**src/rtl/snake_pkg.sv**
```systemverilog
// rtl/snake_pkg.sv - shared turn encodings and default timing constants for the snake key conditioner
// Contents: TURN_RIGHT / TURN_LEFT direction codes, default debounce and
// auto-repeat periods, and the turn queue depth.
package snake_pkg;

    localparam logic TURN_RIGHT = 1'b0;
    localparam logic TURN_LEFT  = 1'b1;

    localparam int DEFAULT_DEBOUNCE_CYCLES = 20000;
    localparam int DEFAULT_REPEAT_CYCLES   = 400000;

    localparam int TURN_FIFO_DEPTH = 2;

endpackage

```
**src/rtl/snake_key_conditioner_if.sv**
```systemverilog
// rtl/snake_key_conditioner_if.sv - turn request handshake between the key conditioner and the snake core
// Signals:
//   turn_valid  a turn request is pending at the queue head
//   turn_dir    head request direction (TURN_RIGHT / TURN_LEFT)
//   turn_ready  the snake core accepts the head request this cycle
// Modports: master = conditioner side, slave = snake core side.
interface snake_key_conditioner_if;

    logic turn_valid;
    logic turn_dir;
    logic turn_ready;

    modport master (
        output turn_valid,
        output turn_dir,
        input  turn_ready
    );

    modport slave (
        input  turn_valid,
        input  turn_dir,
        output turn_ready
    );

endinterface

```
**src/rtl/snake_key_debounce.sv**
```systemverilog
// rtl/snake_key_debounce.sv - per-key synchronizer, debouncer and press pulse generator
// Ports:
//   clockInp  clock, rising edge
//   reset     synchronous active-high reset
//   key       raw asynchronous button, active-low
//   press     one-cycle pulse on each accepted press (and each auto-repeat)
// Optional feature: SNAKE_KEY_AUTOREPEAT_EN adds a repeat counter that
// re-fires press every REPEAT_CYCLES cycles while the key stays held.
module snake_key_debounce
    import snake_pkg::*;
#(
    parameter int DEBOUNCE_CYCLES = DEFAULT_DEBOUNCE_CYCLES
`ifdef SNAKE_KEY_AUTOREPEAT_EN
    ,
    parameter int REPEAT_CYCLES   = DEFAULT_REPEAT_CYCLES
`endif
) (
    input  logic clockInp,
    input  logic reset,
    input  logic key,
    output logic press
);

    localparam int CW = $clog2(DEBOUNCE_CYCLES + 1);

    logic          sync1;
    logic          sync2;
    logic          stable;
    logic [CW-1:0] count;
    logic          accept;
    logic          repeat_fire;

    // The synchronized level has disagreed with the stable level for the
    // full debounce window once this cycle is counted.
    assign accept = (sync2 != stable) && (count == CW'(DEBOUNCE_CYCLES - 1));

    always_ff @(posedge clockInp) begin
        if (reset) begin
            sync1  <= 1'b1;
            sync2  <= 1'b1;
            stable <= 1'b1;
            count  <= '0;
        end else begin
            sync1 <= key;
            sync2 <= sync1;
            if (sync2 == stable) begin
                count <= '0;
            end else if (accept) begin
                stable <= sync2;
                count  <= '0;
            end else begin
                count <= count + 1'b1;
            end
        end
    end

`ifdef SNAKE_KEY_AUTOREPEAT_EN
    localparam int RW = $clog2(REPEAT_CYCLES + 1);

    logic [RW-1:0] repeat_count;

    // Repeats only run while both the accepted and the synchronized level
    // are low, so a release that is still being debounced never fires one
    // last spurious repeat.
    assign repeat_fire = !stable && !sync2 && (repeat_count == RW'(REPEAT_CYCLES - 1));

    always_ff @(posedge clockInp) begin
        if (reset) begin
            repeat_count <= '0;
        end else if (stable || sync2 || repeat_fire) begin
            repeat_count <= '0;
        end else begin
            repeat_count <= repeat_count + 1'b1;
        end
    end
`else
    assign repeat_fire = 1'b0;
`endif

    // Only the 1 -> 0 stable transition is a press; releases are silent.
    always_ff @(posedge clockInp) begin
        if (reset) begin
            press <= 1'b0;
        end else begin
            press <= (accept && !sync2) || repeat_fire;
        end
    end

endmodule

```
**src/rtl/snake_key_conditioner.sv**
```systemverilog
// rtl/snake_key_conditioner.sv - debounces two turn buttons and queues turn requests for the snake core
// Ports:
//   clockInp  sole clock, rising edge
//   reset     synchronous active-high reset
//   KEY[1:0]  raw buttons, active-low; KEY[0] = turn right, KEY[1] = turn left
//   turn      snake_key_conditioner_if.master: turn_valid / turn_dir out, turn_ready in
//   overflow  sticky: a press was dropped because the 2-entry queue was full
// Optional feature: SNAKE_KEY_AUTOREPEAT_EN enables auto-repeat in each key debouncer.
module snake_key_conditioner
    import snake_pkg::*;
#(
    parameter int DEBOUNCE_CYCLES = DEFAULT_DEBOUNCE_CYCLES,
    parameter int REPEAT_CYCLES   = DEFAULT_REPEAT_CYCLES
) (
    input  logic                            clockInp,
    input  logic                            reset,
    input  logic [1:0]                      KEY,
    snake_key_conditioner_if.master         turn,
    output logic                            overflow
);

    if (DEBOUNCE_CYCLES < 1 || REPEAT_CYCLES < 1) begin : g_param_check
        $error("snake_key_conditioner: cycle parameters must be at least 1");
    end

    logic [1:0] press;

    for (genvar k = 0; k < 2; k++) begin : g_key
        snake_key_debounce #(
            .DEBOUNCE_CYCLES (DEBOUNCE_CYCLES)
`ifdef SNAKE_KEY_AUTOREPEAT_EN
            ,
            .REPEAT_CYCLES   (REPEAT_CYCLES)
`endif
        ) u_debounce (
            .clockInp (clockInp),
            .reset    (reset),
            .key      (KEY[k]),
            .press    (press[k])
        );
    end

    // Event stage: simultaneous presses on both keys cancel each other
    // (an ambiguous request) and never reach the queue.
    logic evt_valid;
    logic evt_dir;

    always_ff @(posedge clockInp) begin
        if (reset) begin
            evt_valid <= 1'b0;
            evt_dir   <= TURN_RIGHT;
        end else begin
            evt_valid <= press[0] ^ press[1];
            evt_dir   <= press[1] ? TURN_LEFT : TURN_RIGHT;
        end
    end

    // Two-entry turn queue. A pop frees a slot in the same cycle, so a push
    // into a full queue still succeeds when the head is being consumed.
    logic [TURN_FIFO_DEPTH-1:0] mem;
    logic                       wr_ptr;
    logic                       rd_ptr;
    logic [1:0]                 occ;
    logic                       full;
    logic                       pop;
    logic                       push_ok;

    assign full    = (occ == 2'(TURN_FIFO_DEPTH));
    assign pop     = (occ != 2'd0) && turn.turn_ready;
    assign push_ok = evt_valid && (!full || pop);

    always_ff @(posedge clockInp) begin
        if (reset) begin
            mem      <= '0;
            wr_ptr   <= 1'b0;
            rd_ptr   <= 1'b0;
            occ      <= 2'd0;
            overflow <= 1'b0;
        end else begin
            if (push_ok) begin
                mem[wr_ptr] <= evt_dir;
                wr_ptr      <= ~wr_ptr;
            end
            if (pop) begin
                rd_ptr <= ~rd_ptr;
            end
            occ <= occ + {1'b0, push_ok} - {1'b0, pop};
            if (evt_valid && !push_ok) begin
                overflow <= 1'b1;
            end
        end
    end

    assign turn.turn_valid = (occ != 2'd0);
    assign turn.turn_dir   = mem[rd_ptr];

endmodule
```
**src/flat_wrapper.sv**
```systemverilog
// flat-port wrapper written by rule: the top's interface ports become plain ports
module snake_key_conditioner_flat import snake_pkg::*;
#(
    parameter int DEBOUNCE_CYCLES = DEFAULT_DEBOUNCE_CYCLES,
    parameter int REPEAT_CYCLES   = DEFAULT_REPEAT_CYCLES
)
  (clockInp, reset, KEY, overflow, turn_turn_valid, turn_turn_dir, turn_turn_ready);
  snake_key_conditioner_if turn_i ();
  input  logic clockInp;
  input  logic reset;
  input  logic [1:0] KEY;
  output logic overflow;
  output wire logic [$bits(turn_i.turn_valid)-1:0] turn_turn_valid;
  output wire logic [$bits(turn_i.turn_dir)-1:0] turn_turn_dir;
  input wire logic [$bits(turn_i.turn_ready)-1:0] turn_turn_ready;
  assign turn_turn_valid = turn_i.turn_valid;
  assign turn_turn_dir = turn_i.turn_dir;
  assign turn_i.turn_ready = turn_turn_ready;
  snake_key_conditioner #(.DEBOUNCE_CYCLES(DEBOUNCE_CYCLES), .REPEAT_CYCLES(REPEAT_CYCLES)) u_core (.clockInp(clockInp), .reset(reset), .KEY(KEY), .turn(turn_i), .overflow(overflow));
endmodule
```
**config.mk**
```make
export PLATFORM = ihp-sg13g2
export DESIGN_NAME = snake_key_conditioner_flat
export DESIGN_NICKNAME = d
export VERILOG_FILES = /design/src/rtl/snake_pkg.sv /design/src/rtl/snake_key_conditioner_if.sv /design/src/rtl/snake_key_debounce.sv /design/src/rtl/snake_key_conditioner.sv /design/src/flat_wrapper.sv
export SDC_FILE = /design/constraint.sdc
export NUM_CORES = 1
export LEC_CHECK = 0
export ABC_AREA = 1
export BUFFER_PORTS_ARGS = -buffer_cell sg13g2_buf_2
export CAP_MARGIN = 15
export CORE_MARGIN = 17
export CORE_UTILIZATION = 50
export DETAILED_ROUTE_END_ITERATION = 12
export PLACE_DENSITY = 0.84
export RECOVER_POWER = 100
export SLEW_MARGIN = 20
export SYNTH_ARGS = -nofsm -noshare
export SYNTH_HDL_FRONTEND = slang
export SYNTH_SLANG_ARGS = --single-unit
```
**constraint.sdc**
```tcl
create_clock -name clockInp -period 1.5 [get_ports clockInp]
set_clock_uncertainty 0.1 [all_clocks]
set_input_delay 0.375 -clock clockInp [delete_from_list [all_inputs] [get_ports clockInp]]
set_output_delay 0.375 -clock clockInp [all_outputs]
set_load 0.01 [all_outputs]
```
==> results, run 1 <==
- Summing all non-filler instances in the final layout gives an area of 4470 µm².
- The floorplan step defined a die boundary enclosing 14,800 µm².
- The signal on the critical path passes through nand2_2, nor2b_2, nand2_2, nor2b_2, nand2_2, nor2_2, nand2_2, nor2b_2, nand2_2, nor3_2, buf_1, nand3_1, nand2_1, nor2_1.
- The first routing iteration left 57 violations.
- Across every metal layer, demand over resource in global routing totals 4.94%.
- Setup violations remaining at the end of the flow were counted as 0.
- The max-fanout violation count is 0.
- Dividing the detail-routed wire length by the instance count gives between 15 and 20 µm.
- The count of nets left with antenna violations once routing finished came out at 0.
- The residual overflow from global routing is 0.
- The ratio of cells with drive above 1 in the final layout is 12.8%.
- Setup repair after global routing could not meet its margin everywhere.
- The worst pin sits at a relative slew slack of 92.7%.
- The net count of the finished layout is 310.
- The largest single stage delay on the critical path is approximately 0.20 ns.
- The count of pins over their slew limit is 0.
- TritonCTS built the clock tree.
- After layout, the minimum clock period comes to 1.43 ns.
- The flow ran to the end, and the final reports show no timing, DRC or antenna violations.
- The count of placed standard cells in the final layout, fillers left out is 304.
- The cell row count is 22.
- The number of global-route vias before repair is 1,514.
- The netlist area before placement is 3830 µm².
- The setup path with the least slack is of type reg -> reg.
- The largest net degree at the start of global routing is 9.
- The maximum clock path buffer count is 2.
- Power spread over the standard cell area amounts to a little under 500 nW/µm².
- The ratio of final minimum period to clock period is between 90% and 100%.
- Clock-pin slew was measured on the worst setup and hold paths at 0.04 ns.
- Once the floorplan was initialized, standard cells occupied ~53% of the core.
- The maximum clock frequency is 699 MHz.
- Summing over every cut layer, the via total after detailed routing is 1,534.
- In this run, CTS created clock tree buffers numbering 9.
- The worst-case IR drop observed on VDD is 3.12 mV.
- The routed design has ~4.8 mm of wire.
- The initial antenna violation count is 0.
- The top cell type by area accounts for 60.1% of the synthesized area.
- The H-tree depth is 3.
- The tightest min-delay check is of the reg -> reg type.
- After legalization and detailed placement, the total HPWL measured 3.48 mm.
- After detailed routing, the number of vias per cell comes to 5.05.
- The master cell of the clock root buffer is buf_4.
- The number of register bits inferred by synthesis is 47.
- In this run the worst path has a maximum fanout of 4.
- The last weighted congestion value of the routability-driven placer is about 0.45.
- The kind of start point of the critical path is a flop.
- The average instance in the mapped netlist occupies 16.6 µm².
- The number of port buffers is 7.
- Across the placement rows, the number of tap cells is 0.
- Adding up every negative setup slack in the final design gives 0 ns.
- The instance area after placement is 4280 µm².
- The most numerous cell type found on the critical path is nand2_2.
- The number of antenna cells inserted is 0.
- The first detailed-routing pass took 4 iterations.
- The largest total area in the synthesized netlist belongs to dfrbpq_1.
- At the pin with the least slew margin, the transition time is 0.183 ns.
- Grouping stages by cell kind, the critical path spends the most delay in simple AND/OR/NAND/NOR gates.
- Clock tree synthesis found a total of between 40 and 50 sinks.
- At the worst endpoint, the arrival time is approximately 1.4 ns.
- The number of warning messages in the yosys log is 1.
- The relative area change from synthesis to final layout is 16.6%.
- The required time of the critical path is 1.52 ns.
- In the post-synthesis netlist, the biggest area contributors are dfrbpq_1, nor2_1, nor3_1, inv_1, nand2_1.
- The clock latency reported for the late side of the worst-skew pair is 0.23 ns.
- The capturing element type of the critical path is a flop.
- The number of instances in the synthesized netlist is 231.
- In the layout the commonest cells are nor2_1, tiehi, dfrbpq_1, inv_1, nor3_1.
- Measured along the x axis, the die boundary spans between 100 and 150 µm.
- The number of maximum-capacitance violations is 0.
- From bottom edge to top edge, the die measures 122 µm.
- The master of the slowest instance on the critical path is dfrbpq_2.
- The number of buffer and inverter stages on the critical path is 1.
- The worst-case hold slack is 0.169 ns.
- Summed over all cells, the static leakage comes to 190 nW.
- The number of remaining DRC errors is 0.
- The core region is 7220 µm².
- The first global-routing pass estimated between 8 and 9 mm of wire.
- The share of the Yosys chip area taken by registers is 60.1%.
- The I/O pin count is 8.
- The number of library cell types mapped by synthesis is 22.
- The filler cells instantiated in the layout total 360.
- The final hold violation count is 0.
- After detailed placement, the design holds a cell count of 290.
[per-stage QoR]
stage / setup WS, ns / total power, mW / utilization, %
after floorplan: 0.0762 / 1.73 / -
after global placement: 0.0976 / 1.74 / 59.2
after detailed placement: 0.0342 / 1.74 / 59.2
after CTS: 0.0183 / 2.21 / 61.1
after global routing: -0.0752 / 2.27 / 61.8
final: 0.0702 / 2.20 / 61.8
[repair_timing]
| item | in CTS | in global routing |
|---|---|---|
| gates resized for setup | 0 | 9 |
| setup buffers | 0 | 4 |
| endpoints found under the setup margin | 0 | 13 |
| hold buffers | 0 | 0 |
[report_power, final]
part | total [mW] | switching [mW] | internal (mW)
clock | 0.478 | 0.256 | 0.222
combinational | 0.0356 | 0.0262 | 0.00937
sequential | 1.68 | 0.00198 | 1.68
total | 2.20 | 0.284 | 1.91
[cell usage after synthesis, drive strengths merged]
| cell | n |
|---|---|
| nand2b | 5 |
| nor2b | 7 |
| a21oi | 6 |
| nand3 | 6 |
| xor2 | 3 |
| o21ai | 4 |
| tiehi | 1 |
| mux2 | 1 |
| nor2 | 48 |
| and2 | 4 |
| nor4 | 3 |
| nor3 | 36 |
| nand2 | 20 |
| buf | 3 |
| inv | 34 |
| dfrbpq | 47 |
| nand4 | 3 |
[sequential cells by signal, summed over array words and instances (netlist names), 2 cells and up]
signal	cells
u_core.g_key.u_debounce.count	30
u_core.g_key.u_debounce.press	2
u_core.g_key.u_debounce.stable	2
u_core.g_key.u_debounce.sync1	2
u_core.g_key.u_debounce.sync2	2
u_core.mem	2
u_core.occ	2
[cells by family after synthesis]
group	after synthesis	share of synthesized area [%]
flops	47	60.1
buf+inv	37	5.73
simple gates	132	30.0
compound gates	10	2.37
mux	1	0.473
other cells	1	0.189
xor+xnor	3	1.14
[worst paths after layout]
kind / cells past startpoint / from / slack [ns] / endpoint
setup / recovery: 14 / u_core.g_key[1].u_debounce.count[0] / 0.07 / u_core.g_key[1].u_debounce.count[14]
hold / removal: 1 / u_core.g_key[1].u_debounce.sync1 / 0.17 / u_core.g_key[1].u_debounce.sync2
setup reg to reg: 14 / u_core.g_key[1].u_debounce.count[0] / 0.07 / u_core.g_key[1].u_debounce.count[14]
hold reg to reg: 1 / u_core.g_key[1].u_debounce.sync1 / 0.17 / u_core.g_key[1].u_debounce.sync2
[layer usage]
layer | routed length, µm | vias to the layer above | GRT usage, %
Metal4 | 105 | 0 | 0.0965
Metal1 | - | 873 | -
Metal3 | 1910 | 22 | 7.14
Metal2 | 2740 | 639 | 13.2
Metal5 | 0 | - | 0
[area by class of cell]
cell class	instances	area, µm²	share of cell area [%]
inverters	34	198	4.43
clock inverters	1	5.44	0.122
clock buffers	9	131	2.92
tie cells	47	341	7.64
multi-input cells	146	1320	29.7
flip-flops and latches	47	2310	51.7
repair buffers	20	158	3.53
(Power assumes the default switching activity.)
==> run 2: changes to the inputs <==
--- a/config.mk
+++ b/config.mk
@@ -6,12 +6,12 @@
 export NUM_CORES = 1
 export LEC_CHECK = 0
 export ABC_AREA = 1
-export BUFFER_PORTS_ARGS = -buffer_cell sg13g2_buf_2
 export CAP_MARGIN = 15
 export CORE_MARGIN = 17
 export CORE_UTILIZATION = 50
 export DETAILED_ROUTE_END_ITERATION = 12
-export PLACE_DENSITY = 0.84
+export DONT_BUFFER_PORTS = 1
+export PLACE_DENSITY = 0.83
 export RECOVER_POWER = 100
 export SLEW_MARGIN = 20
 export SYNTH_ARGS = -nofsm -noshare
==> run 2 against run 1 <==
Compared with the run above:
- cell count decreased by 1.3%
- register-to-register slack improved by 0.02 ns
- largest cell class unchanged
- routed wire length decreased by 3.4%
- die area unchanged
- combinational power decreased by 21%
- sequential power about the same
- fmax increased by 1.3%
- clock power decreased by 2%
- largest power group unchanged
==> results, run 2 (synthesis gave the netlist of run 1 again) <==
- Across all hold checks on the routed design, the worst slack comes to slightly above 0.1 ns.
- The ratio of cells with drive above 1 in the final layout is 10.0%.
- Routability-driven placement finished with a final weighted congestion of 0.449.
- The count of TritonRoute iterations in the first routing pass is 4.
- For the worst-skew pair, the clock arrives at the later sink with an insertion delay of 0.22 ns.
- In the layout the commonest cells are nor2_1, tiehi, dfrbpq_1, inv_1, nor3_1.
- The layer with the highest usage after global routing is Metal2.
- The number of antenna cells inserted is 0.
- STA classifies the critical path endpoint as a flop.
- Data on the critical path arrives at its endpoint at 1.41 ns.
- The number of well-tap cells placed is 0.
- The max-fanout violation count was 0.
- The number of clock sinks seen by CTS is between 40 and 50.
- Dividing the detail-routed wire length by the instance count gives between 15 and 20 µm.
- The largest net degree at the start of global routing is 12.
- The minimum setup slack after placement is -0.0275 ns.
- The number of global-route vias before repair is 1,507.
- The number of port buffers is 0.
- The worst-case register-to-register setup slack is 0.09 ns.
- The cell area power density is 494 nW/µm².
- Setup slack closes at between 0.08 and 0.09 ns.
- Global routing used about an eighth of the available Metal2 tracks.
- The number of buffers created by CTS is 9.
- The depth of the most critical reg-to-reg path is 13.
- At the pin with the least slew margin, the transition time is 0.180 ns.
- The master cell of the clock root buffer is buf_4.
- The category of the critical setup timing path is reg -> reg.
- The worst min-delay path class is in -> reg.
- The register with the most flip-flops in the layout has 30 of them.
- More flip-flops sit in one register than any other, and that register is u_core.g_key.u_debounce.count.
- The initial antenna violation count came to 0.
- The overall die area is 14,800 µm².
- The initial detailed-routing violation count is 68.
- The first global-routing pass estimated between 7 and 8 mm of wire.
- The worst vdd rail ir drop is 4.57 mV.
- In this run the horizontal extent of the chip is 122 µm.
- The final wirelength is 4.60 mm.
- Of all nets on the critical path, the largest fanout is 4.
- The final core utilization is 61.1%.
- The required time of the critical path is ~1.5 ns.
- Timing would allow up to 708 MHz.
- The ratio of final minimum period to clock period is between 90 and 100%.
- For this configuration, the core starts out at a cell density of 53.0%.
- The standard cell core area is 7220 µm².
- The Metal3 routing resource usage after global routing is 7.24%.
- The I/O pin count is 8.
- The critical path ends at u_core.g_key[1].u_debounce.count[14].
- At the end of the flow, the number of nets in the layout was 306.
- The H-tree depth is 3.
- The residual overflow from global routing is 0.
- The endpoint of the worst register-to-register path is u_core.g_key[1].u_debounce.count[14].
- The detailed router placed 1,474 vias in this run.
- TritonCTS built the clock tree.
- The clock period minus worst slack is about 1.4 ns.
- After legalization and detailed placement, the total HPWL measured 3.49 mm.
- The count of nets left with antenna violations once routing finished came out at 0.
- The worst pin sits at a relative slew slack of 92.8%.
- The kind of start point of the critical path is a flop.
- The leakage power figure is about 190 nW.
- In the routed design, unresolved DRC markers number 0.
- The detail-routed via count per cell is 4.91.
- The total global routing track utilization is 4.73%.
- In the global route stage, Metal4 resource usage came out at 0%.
- The maximum clock path buffer count is 2.
- The die height is 122 µm.
- The startpoint of the most critical register-to-register path is u_core.g_key[1].u_debounce.count[0].
- After floorplanning, the core was divided into 22 placement rows.
- The final hold violation count is 0.
- The flow ran to the end, and the final reports show no timing, DRC or antenna violations.
- The critical path starts at u_core.g_key[1].u_debounce.count[0].
- The count of pins over their slew limit is 0.
- Compared with the post-synthesis result, the final layout area differs by 15.2%.
- Clock-pin slew was measured on the worst setup and hold paths at approximately 0.040 ns.
- Setup violations remaining at the end of the flow were counted as 0.
- The number of maximum-capacitance violations is 0.
==> run 2: changes by cell type in the layout (fill, tap and decap cells not counted) <==
cell | before | now
nor4_2 | 1 | 0
nor4_1 | 2 | 3
dfrbpq_2 | 4 | 3
buf_1 | 13 | 16
buf_2 | 7 | 0
dfrbpq_1 | 43 | 44
==> run 2: worst min path at each step <==
stage	start	endpoint	slack, ns	cells after the start
2_1_floorplan	u_core.g_key[0].u_debounce.sync1	u_core.g_key[0].u_debounce.sync2	0.15	1
3_3_place_gp	u_core.g_key[1].u_debounce.sync1	u_core.g_key[1].u_debounce.sync2	0.15	1
3_5_place_dp	u_core.g_key[0].u_debounce.sync1	u_core.g_key[0].u_debounce.sync2	0.16	1
6_report	reset	u_core.evt_dir	0.10	1
5_1_grt	reset	u_core.overflow	0.09	1
4_1_cts	reset	u_core.evt_dir	0.09	1
==> run 2: cell type report <==
type	count	area (µm²)
fillers	388	2810
flip-flops and latches	47	2310
multi-input cells	146	1310
tie cells	47	341
inverters	34	198
clock buffers	9	131
repair buffers	16	116
clock inverters	1	5.44
==> run 2: power by group <==
group / switching (mW) / total, mW / internal, mW
Clock: 0.247 / 0.469 / 0.222
Sequential: 0.00184 / 1.68 / 1.68
Combinational: 0.0223 / 0.0282 / 0.00593
Total: 0.271 / 2.18 / 1.91
==> run 2: per-layer routing <==
layer | up-vias | wire length [µm]
Metal5 | - | 0
Metal4 | 0 | 73
Metal3 | 15 | 1870
Metal2 | 593 | 2650
Metal1 | 866 | -
==> run 2: stage by stage <==
stage          area, µm²  TNS, ns  power, mW  cells
2_1_floorplan       4170        0       1.73    277
6_report            4410        0       2.18    300
3_5_place_dp        4200  -0.0275       1.73    282
5_1_grt             4410  -0.0280       2.25    300
3_3_place_gp        4200        0       1.73    282
4_1_cts             4370        0       2.20    295
==> run 2: timing repair <==
action	4_1_cts	5_1_grt
resized for setup	2	4
hold buffers	0	0
setup buffers	3	5
gates cloned	0	0
endpoints found under the setup margin	1	5
pin swaps	2	3
==> run 2: worst max-delay path, stage by stage, from the launching register on <==
cell,delay (ns)
dfrbpq_2,0.20
nand2_2,0.06
nor2b_2,0.08
nand2_2,0.06
nor2b_2,0.07
nand2_2,0.07
nor2_2,0.08
nand2_2,0.07
nor2b_2,0.07
nand2_2,0.07
nor3_2,0.13
and2_1,0.13
nor2_1,0.03
nor2_1,0.05
==> run 3: changes to the inputs <==
--- a/config.mk
+++ b/config.mk
@@ -11,8 +11,10 @@
 export CORE_UTILIZATION = 50
 export DETAILED_ROUTE_END_ITERATION = 12
 export DONT_BUFFER_PORTS = 1
+export GPL_ROUTABILITY_DRIVEN = 0
 export PLACE_DENSITY = 0.83
 export RECOVER_POWER = 100
+export SETUP_SLACK_MARGIN = 0.1
 export SLEW_MARGIN = 20
 export SYNTH_ARGS = -nofsm -noshare
 export SYNTH_HDL_FRONTEND = slang
==> run 3 against run 2 <==
Compared with the run above:
- fmax down 3.8%
- largest power group unchanged
- sequential share of layout area fell by 2.0 points
- hold slack worse by 0.0079 ns
- clock power is 2% higher
- via count increased by 11%
- global-route usage up 0.68 points
==> results, run 3 (synthesis gave the netlist of run 1 again) <==
- The run finished with clean final reports.
- The standard cell core area is 7220 µm².
- Across the placement rows, the number of tap cells is 0.
- The first detailed-routing pass took 4 iterations.
- The die covers between 10,000 and 15,000 µm².
- The smallest setup slack after layout is ~0.033 ns.
- The detail-routed via count per cell is ~5.2.
- Summed over all nets, wire length on Metal3 after detailed routing comes to 2.11 mm.
- The relative area change from synthesis to final layout is 20.0%.
- The smallest clock period supported by the final layout is computed as about 1.5 ns.
- Summed over all nets, wire length on Metal4 after detailed routing comes to 167 µm.
- The worst min-delay path class is in -> reg.
- The count of pins over their slew limit came to 0.
- The worst setup path is launched from a flop.
- The largest net degree at the start of global routing is 12.
- The worst setup path is of the reg -> reg kind.
- The number of global-route vias before repair is around 1,600.
- The master cell of the clock root buffer is buf_4.
- TritonCTS created 9 clock buffers.
- TritonCTS built the clock tree.
- The HPWL after detailed placement is 3.68 mm.
- The worst vdd rail ir drop is approximately 4.5 mV.
- The final layout contains routed wiring with a total length of 5.57 mm.
- Headroom to the max-slew limit came out at 92.0%.
- Of the available clock period, the critical path in the final layout requires 97.8%.
- The max-fanout violation count is 0.
- Global routing finished with a remaining overflow of 0.
- Summing internal, switching and leakage power gives approximately 2.2 mW.
- Setup repair after global routing could not meet its margin everywhere.
- Of the cells placed in the final design, the portion with a size suffix greater than 1 is 15.3%.
- The average routed wire per standard cell is about 18 µm.
- After detailed routing, the wire length on Metal2 is 3.29 mm.
- Across the run, the number of max-cap violations was 0.
- Measured along the y axis, the die boundary spans 122 µm.
- The H-tree was split into 3 levels.
- The I/O pin count is 8.
- The aggregate negative setup slack is 0 ns.
- In this run the core area contains 22 standard-cell rows.
- The register with the most flip-flops in the final layout is u_core.g_key.u_debounce.count.
- The capturing element type of the critical path is a flop.
- The number of antenna cells inserted is 0.
- Data on the critical path is required at its endpoint by around 1.5 ns.
- For this run, the total global-route usage over all layers was measured as 5.41%.
- The cell area power density is approximately 480 nW/µm².
- The initial antenna violation count is 0.
- At the later pin of the worst-skew pair, clock insertion delay measures approximately 0.23 ns.
- Setup violations remaining at the end of the flow were counted as 0.
- The source of the worst hold timing path is reset.
- Detailed routing inserted a total of 1,636 vias.
- The detail route stage leaves a number of antenna-violating nets equal to 0.
- The post-CTS clock slew at the launch and capture registers of the worst setup and hold paths is 0.04 ns.
- The number of port buffers is 0.
- The net count of the finished layout is approximately 320.
- The startpoint of the most critical register-to-register path is u_core.g_key[0].u_debounce.count[0].
- The maximum clock path buffer count is 2.
- The die span in x is around 120 µm.
- The first-pass GRT wire length is just under 9 mm.
- OpenSTA, run right after detailed placement, puts the worst setup slack at 0.0193 ns.
- The library cell used most frequently in the layout, excluding fill and tap cells, is tiehi.
- The final hold violation count is 0.
- The first routing iteration left 95 violations.
- The top cell types in the final layout, fill and taps aside, are tiehi, nor2_1, dfrbpq_1, inv_1, nor3_1.
- The number of hold-repair buffers added at the cts stage is 0.
- The critical path starts at u_core.g_key[0].u_debounce.count[0].
- The number of clock sinks seen by CTS is 47.
- The worst-case hold slack is roughly 0.095 ns.
- The number of flip-flops under the largest register name is 30.
- Data arrives at the worst endpoint at 1.47 ns.
- Derived from the worst setup path, the maximum achievable clock frequency is 682 MHz.
- For this design the static power due to leakage is 182 nW.
- For this run, design rule violations remaining after detail routing come to 0.
- Along the worst path, the maximum fanout reaches 3.
- The initial utilization of the core area, before any placement, comes to 53.0%.
- At the pin with the least slew margin, the transition time is 0.201 ns.
[run 3: cell types whose count changed in the layout (fill, tap and decap cells not counted), moves of 3 or more]
cell,change
buf_2,+3
nor2_1,-5
nor2_2,+5
buf_1,+8
[run 3: final timing paths]
path / end / slack, ns / depth (start not counted)
setup / recovery: u_core.g_key[0].u_debounce.count[8] / 0.03 / 12
hold / removal: u_core.evt_dir / 0.09 / 1
setup reg to reg: u_core.g_key[0].u_debounce.count[8] / 0.03 / 12
hold reg to reg: u_core.g_key[0].u_debounce.sync2 / 0.17 / 1
[run 3: through the flow]
step	instances	instance area [µm²]	util, %
final	313	4600	63.6
after global routing	313	4600	63.6
after CTS	300	4410	61.1
after detailed placement	281	4200	58.1
after global placement	281	4200	58.1
after floorplan	277	4170	-
[run 3: what timing repair did]
| action | in CTS | in global routing |
|---|---|---|
| resized for setup | 4 | 25 |
| setup endpoints to repair | 4 | 24 |
| setup buffers | 9 | 13 |
| pin swaps | 4 | 12 |
[run 3: critical path: stages (launching register included)]
cell	delay (ns)
dfrbpq_2	0.20
nand2_2	0.08
nor3_2	0.12
nand4_1	0.17
buf_1	0.11
buf_1	0.06
buf_1	0.06
buf_2	0.09
buf_8	0.08
buf_8	0.07
nor2_2	0.08
nor2_2	0.05
nor3_2	0.08
[run 3: layer usage]
metal | GRT usage (%) | part of all wire, %
Metal5 | 0 | 0
Metal4 | 0 | 3.0
Metal3 | 7.66 | 38
Metal2 | 14.8 | 59
[run 3: report_power, final]
part	internal (mW)	switching, mW	total [mW]
combinational	0.00622	0.0240	0.0302
sequential	1.68	0.00179	1.68
clock	0.222	0.257	0.479
total	1.91	0.283	2.19
[run 3: area by class of cell]
class                           instances  area [µm²]
Multi-Input combinational cell        146        1360
Inverter                               34         201
Clock inverter                          1        5.44
Sequential cell                        47        2310
Clock buffer                            9         131
Timing Repair Buffer                   29         249
Tie cell                               47         341
Fill cell                             362        2630
